--- config.mk ---
export PLATFORM = asap7
export DESIGN_NAME = conv_dnn_bridge
export DESIGN_NICKNAME = d
export VERILOG_FILES = /design/src/rtl/cnn_bridge_pkg.sv /design/src/rtl/bridge_pipe_stage.sv /design/src/rtl/conv_dnn_bridge.sv
export SDC_FILE = /design/constraint.sdc
export NUM_CORES = 1
export LEC_CHECK = 0
export ABC_AREA = 1
export BUFFER_PORTS_ARGS = -buffer_cell BUFx3_ASAP7_75t_R
export CORE_ASPECT_RATIO = 0.5
export CORE_UTILIZATION = 46
export CORNER = BC
export DETAILED_ROUTE_END_ITERATION = 6
export PLACE_DENSITY = 0.82
export SYNTH_ARGS = -nofsm -noshare
export SYNTH_HDL_FRONTEND = slang
export SYNTH_HIERARCHICAL = 1
export SYNTH_MINIMUM_KEEP_SIZE = 0
export SYNTH_SLANG_ARGS = --single-unit
--- constraint.sdc ---
# times in ps, capacitances in fF
create_clock -name clk -period 110 [get_ports clk]
set_input_delay 11 -clock clk [delete_from_list [all_inputs] [get_ports clk]]
set_output_delay 11 -clock clk [all_outputs]
set_load 0.5 [all_outputs]
--- src/rtl/cnn_bridge_pkg.sv ---
// Shared types and helpers for the conv-to-dnn bridge.
// Default widths match the standard conv/dnn configuration.
package cnn_bridge_pkg;

    localparam int BIT_SIZE  = 32;
    localparam int NUM_LANES = 2;
    localparam int NUM_OF_K  = 4;

    typedef logic [BIT_SIZE-1:0] lane_word_t;

    typedef struct packed {
        logic [NUM_OF_K-1:0]              valid;
        lane_word_t [NUM_LANES-1:0]       data;
        logic                             set_done;
    } pipe_stage_t;

    // Reverses the low n bits of v; bits at n and above come out as 0.
    function automatic logic [31:0] reverse_bits(input logic [31:0] v, input int unsigned n);
        logic [31:0] r;
        r = '0;
        for (int unsigned i = 0; i < 32; i++) begin
            if (i < n) r[i] = v[n-1-i];
        end
        return r;
    endfunction

endpackage

--- src/rtl/bridge_pipe_stage.sv ---
// One register stage of the bridge pipe: loads d when en is high,
// clears synchronously on res.
module bridge_pipe_stage #(
    parameter int W = 1
) (
    input  logic         clk,
    input  logic         res,
    input  logic         en,
    input  logic [W-1:0] d,
    output logic [W-1:0] q
);

    always_ff @(posedge clk) begin
        if (res)     q <= '0;
        else if (en) q <= d;
    end

endmodule

--- src/rtl/conv_dnn_bridge.sv ---
// Stallable re-timing pipe between conv and dnn stages, with image-set
// counting, periodic dnn flush pulse and sticky overflow flag.
module conv_dnn_bridge
    import cnn_bridge_pkg::*;
#(
    parameter int BitSize      = BIT_SIZE,
    parameter int NumLanes     = NUM_LANES,
    parameter int NumOfK       = NUM_OF_K,
    parameter int ImagesPerSet = 4,
    parameter int PipeDepth    = 1,
    parameter bit ReverseValid = 1'b1
) (
    input  logic                               clk,
    input  logic                               res,
    input  logic [NumOfK-1:0]                  in_valid,
    input  logic [NumLanes*BitSize-1:0]        in_data,
    input  logic                               in_set_done,
    input  logic                               in_conv_ready,
    input  logic                               in_dnn_ready,
    output logic                               out_ready,
    output logic [NumOfK-1:0]                  out_valid,
    output logic [NumLanes*BitSize-1:0]        out_data,
    output logic                               out_fl_res,
    output logic [$clog2(ImagesPerSet+1)-1:0]  out_set_cnt,
    output logic                               out_overflow
);

    localparam int DW = NumLanes * BitSize;
    localparam int SW = NumOfK + DW + 1;
    localparam int CW = $clog2(ImagesPerSet + 1);

    logic [SW-1:0]       stage_q [PipeDepth];
    logic [SW-1:0]       last;
    logic [NumOfK-1:0]   last_valid;
    logic                last_sd;
    logic                advance;
    logic                exit_sd;
    logic                wrap;
    logic [CW-1:0]       set_cnt;

    assign advance   = in_dnn_ready;
    assign out_ready = in_conv_ready & in_dnn_ready;

    for (genvar g = 0; g < PipeDepth; g++) begin : g_stage
        logic [SW-1:0] d;
        if (g == 0) begin : g_head
            assign d = {in_valid, in_data, in_set_done};
        end else begin : g_body
            assign d = stage_q[g-1];
        end
        bridge_pipe_stage #(.W(SW)) u_stage (
            .clk (clk),
            .res (res),
            .en  (advance),
            .d   (d),
            .q   (stage_q[g])
        );
    end

    assign last       = stage_q[PipeDepth-1];
    assign last_valid = last[SW-1 -: NumOfK];
    assign out_data   = last[DW:1];
    assign last_sd    = last[0];

    if (ReverseValid) begin : g_rev
        assign out_valid = NumOfK'(reverse_bits(32'(last_valid), unsigned'(NumOfK)));
    end else begin : g_fwd
        assign out_valid = last_valid;
    end

    // A set is counted only as it leaves the pipe, so a stall holds the count.
    assign exit_sd = advance & last_sd;
    assign wrap    = (set_cnt == CW'(ImagesPerSet - 1));

    always_ff @(posedge clk) begin
        if (res) begin
            set_cnt      <= '0;
            out_fl_res   <= 1'b0;
            out_overflow <= 1'b0;
        end else begin
            out_fl_res <= exit_sd & wrap;
            if (exit_sd) set_cnt <= wrap ? '0 : set_cnt + CW'(1);
            if (!advance && ((|in_valid) || in_set_done)) out_overflow <= 1'b1;
        end
    end

    assign out_set_cnt = set_cnt;

endmodule

* Yosys cells after proc, flatten, opt, wreduce, memory -nomap -nowiden
Cells that the tools add are included.
** Storage, ports and cells
- Input port bits :: 73
- Register bits :: 74
** Operators by class
- Reduce and logical (&&, ||, !) cells :: 4
- Multiplexer cells :: 1
- Bitwise logic cells :: 3
- $add $sub $neg :: 1
- Equality and inequality tests :: 1
** Operators with widths (count)
- 4-bit OR reduction :: 1
- 3-bit by 1-bit adder with 3-bit output, second input constant :: 1
- 1-bit bitwise AND :: 3
- 3-bit by 2-bit equality test with 1-bit output, second input constant :: 1
- 3-bit 2-to-1 mux :: 1
- 1-bit logical AND :: 1
- 1-bit zero test :: 1
- 1-bit logical OR :: 1

* Longest topological paths before layout
Gate-level depths: netlist of run 1.
- Depth in word-level cells :: 3
- Depth in mapped cells :: 6

* Modules after synthesis
Netlist of run 1, hierarchy kept.
** Modules (own cells, without submodules)
- bridge_pipe_stage :: cells an instance 369, area an instance 46.831 um^2, instances 1
- conv_dnn_bridge :: cells an instance 30, area an instance 3.703 um^2, instances 1

* Worst setup path before layout of run 1
OpenSTA, ideal clock, no wires.
- Path type :: register -> register
- From :: register g_stage[0].u_stage.q[0]
- To :: register set_cnt[1], in the netlist out_set_cnt[1]
- Clock period less this slack :: 112.4 ps
- Stages on the path, launching flop included :: 7
- Library setup time :: 15.3 ps
- Data arrival time :: 97.2 ps
- Setup slack :: -2.4 ps
- Data required time :: 94.7 ps
- Cells stage by stage :: DFFHQNx1 -> INVx1 -> NAND2x2 -> INVx3 -> NAND2x2 -> OAI21x1 -> NOR2x2
** On the way
- Cells in the longest elaborated chain, start to end :: 1
** RTL lines
- start, declared :: line bridge_pipe_stage.sv:10 : output logic [W-1:0] q
- start signal, assigned :: line bridge_pipe_stage.sv:14 : if (res) q <= '0;
- start signal, assigned :: line bridge_pipe_stage.sv:15 : else if (en) q <= d;
- 1-bit bitwise AND :: line conv_dnn_bridge.sv:72 : assign exit_sd = advance & last_sd;
- end signal, assigned :: line conv_dnn_bridge.sv:82 : if (exit_sd) set_cnt <= wrap ? '0 : set_cnt + CW'(1);
- end, declared :: line conv_dnn_bridge.sv:39 : logic [CW-1:0] set_cnt;
No other way between the ends.
A chain may end at the register's enable or synchronous reset.

* Worst setup path after layout of run 1
- From :: register set_cnt[2], in the netlist out_set_cnt[2]
- To :: output out_set_cnt[2]
** RTL lines
- end, declared :: line conv_dnn_bridge.sv:24 : output logic [$clog2(ImagesPerSet+1)-1:0] out_set_cnt,
No word-level cell between the ends.

==> flow_summary.toml, run 1 <==
[power]
ir_drop_v = 0.009141
leakagePower_nw = 53.64
power.density_mw_per_mm2 = 29040

[yosys]
synth_area_leader_cell = "DFFHQNx1"
synthTopCellsByArea = "DFFHQNx1 43%, NOR2x1 21%, OAI21x1 16%, INVx1 6.4%, NOR2x2 6.3%"
syn_avg_cell_area_um2 = 0.1267
synth_comb_area_leader = "simple AND/OR/NAND/NOR gates"
ys_types = 19
async_flop_share = 0
yosys_register_bits = 74
syn-cell-area_um2 = 50.53
syn_nets = 472
synthCells = 399
yosys_warnings = 33
yosysTopAreaCellShare = 0.4270
synth.most_common_cell = "NOR2x1"
synthAdderAreaFrac = 0
synth-seq-area-share = 0.4270
ys.flop_type = "DFFHQNx1"
synthSimpleGateAreaFrac = 0.2891
synth_xor_area_frac = 0
synth_common_cells = "119 x NOR2x1, 74 x DFFHQNx1, 74 x INVx1"
synth_compound_area_frac = 0.1662

[floorplan]
fp.coreArea_um2 = 107.9
die_w_um = 16.82
rows = 27
start_util = 0.4685
io_pins = 147
die-area_um2 = 158.3
die_h_um = 9.411

[drt]
wirelength_um = 1442
vias = 4847
drt-wirelength-per-cell_um = 1.657
post_drt_via_cell_ratio = 5.571
antenna_left = 0
dr.pass1.iters = 4
drt-initial-drc-count = 55
drc = 0

[finish]
synthToLayoutAreaGrowth_pct = 72.16
layout.cells.non_filler = 870
seqCellArea_um2 = 21.59
fin_nets = 887
postLayoutCoreUtil = 0.8066
fillers = 402
num_antenna_cells = 0
final_area_um2 = 87.00
multi_input_area_um2 = 23.01
layout-drive-gt1-share = 0.5846

[placed_design]
port_buffers = 146
dpl.cell_count = 599
place_congestion = 0.5452
place_area_um2 = 65.19
hpwl_um = 762.1

[setup_path]
crit_path_frequent_cell = "BUFx3"
rr_startpoint = "out_set_cnt[0]"
crit_chain = "BUFx3 > INVx2 > BUFx3"
cp.depth = 3
end_kind = "output pin"
crit_family = "flip-flops"
cp_max_fo = 2
crit_end = "out_set_cnt[2]"
startpoint = "out_set_cnt[2]"
cp_num_buf_inv = 3
cp_data_required_time_ps = 99
reg2reg_setup_slack_ps = -9
rr_worst_depth = 4
r2r-end = "out_fl_res"
cp.arrival_ps = 122
cpPeakStageDelay_ps = 42
startpoint_type = "register"
critical_path_class = "reg2out"
crit_slowest_cell = "DFFHQNx1"

[grt]
grtUsageTotal = 0.09819
grt_max_degree = 25
grt_pass1_vias = 4696
grt_first_pass_wirelength_um = 2008
grt_overflow_total = 0

[sta]
slew_headroom = 0.8067
grt_setup_unrepaired = "yes"
setup_viol = 76
report.final.slew_viol_count = 0
period_needed_ps = 132.7
min_period_over_period = 1.207
tightestPinTransition_ps = 61.85
hold_viol = 0
setup_ws_ps = -22.73
skew_ps = 2.524
fmax_mhz = 7534

[clocking]
cts-root-buf = "BUFx4"
clock-sinks = 74
tritoncts = "done"
clockBufferDepth = 2
clkTransAtPathRegs_ps = 17
clock_latency_ps = 46
htree_levels = 3
cts_buffers = 9

[outcome]
violations = "negative setup slack"
status = "finished, violations left"

[worst_hold_path]
hold_class = "in2reg"

[job]
maxCapViolations = 0
worst min-delay path by stage:
stage	from	to	slack, ps	depth (start not counted)
floorplan	res	out_overflow	6	1
global placement	in_data[47]	g_stage[0].u_stage/q[48]	27	3
detailed placement	in_data[50]	g_stage[0].u_stage/q[51]	27	3
CTS	in_data[18]	g_stage[0].u_stage/q[19]	-22	3
global route	in_data[45]	g_stage[0].u_stage/q[46]	-0.2	5
finish	in_data[3]	g_stage[0].u_stage/q[4]	2	5
kinds of logic (layout without fill, tap and decap cells):
family / count (synthesis) / after routing
flops: 74 / 74
compound gates: 72 / 72
buf+inv: 102 / 519
simple gates: 151 / 151
cell usage in the layout, fill, tap and decap left out, drive strengths merged:
cell type,n
NAND2,4
INV,80
AND3,3
BUF,439
DFFHQN,74
AND2,2
OAI21,71
AOI21,1
OR2,1
NOR2,141
power breakdown:
group	leakage, nW	internal (W)	switching (W)
Sequential	11.9	0.00108	0.0000231
Clock	1.04	0.000291	0.000333
Combinational	40.7	0.000456	0.000344
Total	53.6	0.00183	0.000701
per-layer routing:
metal / vias up / routed length, um / GRT usage
M1: 2000 / - / -
M2: 2430 / 459 / 0.1678
M3: 290 / 770 / 0.2213
M4: 127 / 118 / 0.04095
M5: 0 / 94 / 0.04591
M6: 0 / 0 / 0
M7: - / 0 / 0
area by class of cell:
class                           count  share of cell area
Timing Repair Buffer              426              0.4106
Tap cell                           54             0.01810
Multi-Input combinational cell    223              0.2645
Inverter                           80             0.04290
Sequential cell                    74              0.2482
Clock buffer                       13             0.01575
per-stage QoR:
stage / TNS (ps) / setup WS, ps / power, W / hold slack (ps)
2_1_floorplan: 0 / 0.1589 / 0.001436 / 5.734
3_3_place_gp: -2.429 / -1.220 / 0.001655 / 26.77
3_5_place_dp: -6.057 / -3.047 / 0.001659 / 26.97
4_1_cts: -596.9 / -22.46 / 0.002444 / -22.20
5_1_grt: -954.4 / -26.41 / 0.002589 / -0.1703
6_report: -583.1 / -22.73 / 0.002527 / 1.568
flip-flops by register name, indices dropped and copies added (netlist names):
register	count
g_stage.u_stage/q	69
out_fl_res	1
out_overflow	1
out_set_cnt	3
worst min-delay path: cells and delay by family:
family / cells / cell delay, ps
and+or+nand+nor: 2 / 15
buffers and inverters: 3 / 34
repair_timing:
item,4_1_cts,5_1_grt
pin swaps,2,4
resized for setup,5,3
hold buffers,136,22
hold endpoints to repair,74,19
setup buffers,62,40
endpoints found under the setup margin,74,76
No activity file was read; power rests on OpenSTA's default activity.
==> run 2, diff against run 1 <==
- CORE_ASPECT_RATIO: 0.5 -> not set
- SKIP_LAST_GASP: not set -> 1
==> run 2 against run 1 <==
Against the previous run:
- fmax down 3.2%
- sequential power about the same
- flip-flop and latch count unchanged
- sequential share of layout area down 1.6 points
- largest power group unchanged
- the flow still finishes with violations (negative setup slack)
==> flow_summary.toml, run 2 (synthesized netlist as in run 1, its figures left out) <==
[placed_design]
hpwl_um = 834.3
place_congestion = 0.5455
dpl.cell_count = 632
port_buffers = 146
pre_cts_ws_ps = -2.330
place_area_um2 = 67.02

[grt]
grt_first_pass_wirelength_um = 2190
grtUsageTotal = 0.1114
grt_max_degree = 20
grt_pass1_vias = 4885
grt_overflow_total = 0

[power]
power_w = 0.002685
power.density_mw_per_mm2 = 28930
ir_drop_v = 0.01736
leakagePower_nw = 57.09

[setup_path]
cp_max_fo = 2
crit_end = "out_set_cnt[2]"
rr_startpoint = "out_set_cnt[0]"
critical_path_class = "reg2out"
cp.arrival_ps = 126
rr_worst_depth = 4
startpoint = "out_set_cnt[2]"
r2r-end = "out_fl_res"
cp_data_required_time_ps = 99
startpoint_type = "register"
reg2reg_setup_slack_ps = -9
end_kind = "output pin"

[finish]
layout_commonest_cell = "BUFx3"
num_antenna_cells = 0
regMostFlops = "g_stage.u_stage/q"
fin_nets = 947
postLayoutCoreUtil = 0.8680
synthToLayoutAreaGrowth_pct = 83.67
fillers = 364
layout-drive-gt1-share = 0.6207
layout_common_cells = "266 x BUFx3, 219 x BUFx2, 119 x NOR2x1, 73 x DFFHQNx1, 71 x OAI21x1"
layout.cells.non_filler = 954
final_area_um2 = 92.82
largest_reg_flops = 69

[drt]
wl_m2_um = 511
drt-wirelength-per-cell_um = 1.711
dr.pass1.iters = 4
wl_m3_um = 900
post_drt_via_cell_ratio = 5.466
wirelength_um = 1632
antenna_left = 0
vias = 5215
drc = 0
dr_wl_m4_um = 142
drt-initial-drc-count = 51

[sta]
grt_setup_unrepaired = "yes"
min_period_over_period = 1.246
period_needed_ps = 137.1
hold_viol = 0
setup_viol = 76
tightestPinTransition_ps = 38.91
setup_ws_ps = -27.11
slew_headroom = 0.8784
skew_ps = 3.255
fmax_mhz = 7293
report.final.slew_viol_count = 0

[floorplan]
io_pins = 147
die_w_um = 12.48
fp.coreArea_um2 = 106.9
die-area_um2 = 155.8
start_util = 0.4726
rows = 38
die_h_um = 12.48

[clocking]
clockBufferDepth = 2
clkTransAtPathRegs_ps = 29
clock-sinks = 74
cts_buffers = 9
htree_levels = 3
tritoncts = "done"
cts-root-buf = "BUFx2"
clock_latency_ps = 47

[outcome]
status = "finished, violations left"
violations = "negative setup slack"

[job]
maxCapViolations = 0

[worst_hold_path]
hold_class = "in2reg"
-- run 2: changes by cell type in the layout (fill, tap and decap cells not counted) --
cell    before  now
BUFx24       0    2
BUFx6f      13   11
BUFx4        9    0
BUFx3      255  266
INVx2        7   13
BUFx4f       0    2
INVx1       70   64
BUFx2      161  219
-- run 2: where the power goes --
group / switching, W / internal, W
Sequential: 0.0000249 / 0.00107
Combinational: 0.000365 / 0.000501
Clock: 0.000363 / 0.000357
Total: 0.000753 / 0.00193
-- run 2: worst min path at each step --
stage,end,cells after the start,slack [ps],startpoint
floorplan,out_overflow,1,6,res
global placement,g_stage[0].u_stage/q[42],3,27,in_data[41]
detailed placement,g_stage[0].u_stage/q[15],3,27,in_data[14]
CTS,g_stage[0].u_stage/q[62],3,-24,in_data[61]
global route,g_stage[0].u_stage/q[68],5,1,in_valid[3]
finish,g_stage[0].u_stage/q[68],5,3,in_valid[3]
-- run 2: critical path, cell delays in order (launching register included) --
cell and delay, ps:
DFFHQNx1 44, BUFx3 17, INVx2 5, BUFx3 12
-- run 2: final cells by class --
class                           count  area [um^2]  share of cell area
Multi-Input combinational cell    223        23.01              0.2479
Tap cell                           76        2.216             0.02388
Clock buffer                       15        1.706             0.01838
Timing Repair Buffer              486        40.47              0.4361
Inverter                           80        3.820             0.04116
Sequential cell                    74        21.59              0.2326
-- run 2: layer usage --
metal | part of all wire | global-route usage | up-vias
M1 | - | - | 2122
M2 | 0.31 | 0.2125 | 2719
M3 | 0.55 | 0.2469 | 294
M4 | 0.087 | 0.04372 | 80
M5 | 0.048 | 0.03709 | 0
M6 | 0 | 0 | 0
M7 | 0 | 0 | -
-- run 2: stage by stage --
| stage | TNS (ps) | hold WS [ps] |
|---|---|---|
| 2_1_floorplan | 0 | 5.734 |
| 3_3_place_gp | -1.879 | 26.89 |
| 3_5_place_dp | -4.329 | 27.10 |
| 4_1_cts | -784.6 | -24.39 |
| 5_1_grt | -1274 | 1.460 |
| 6_report | -810.9 | 3.421 |
-- run 2: repair_timing --
item,CTS,global route
hold buffers,145,63
gates cloned,0,0
hold endpoints to repair,74,27
setup buffers,63,37
pin swaps,3,0
setup endpoints to repair,74,77
resized for setup,9,5
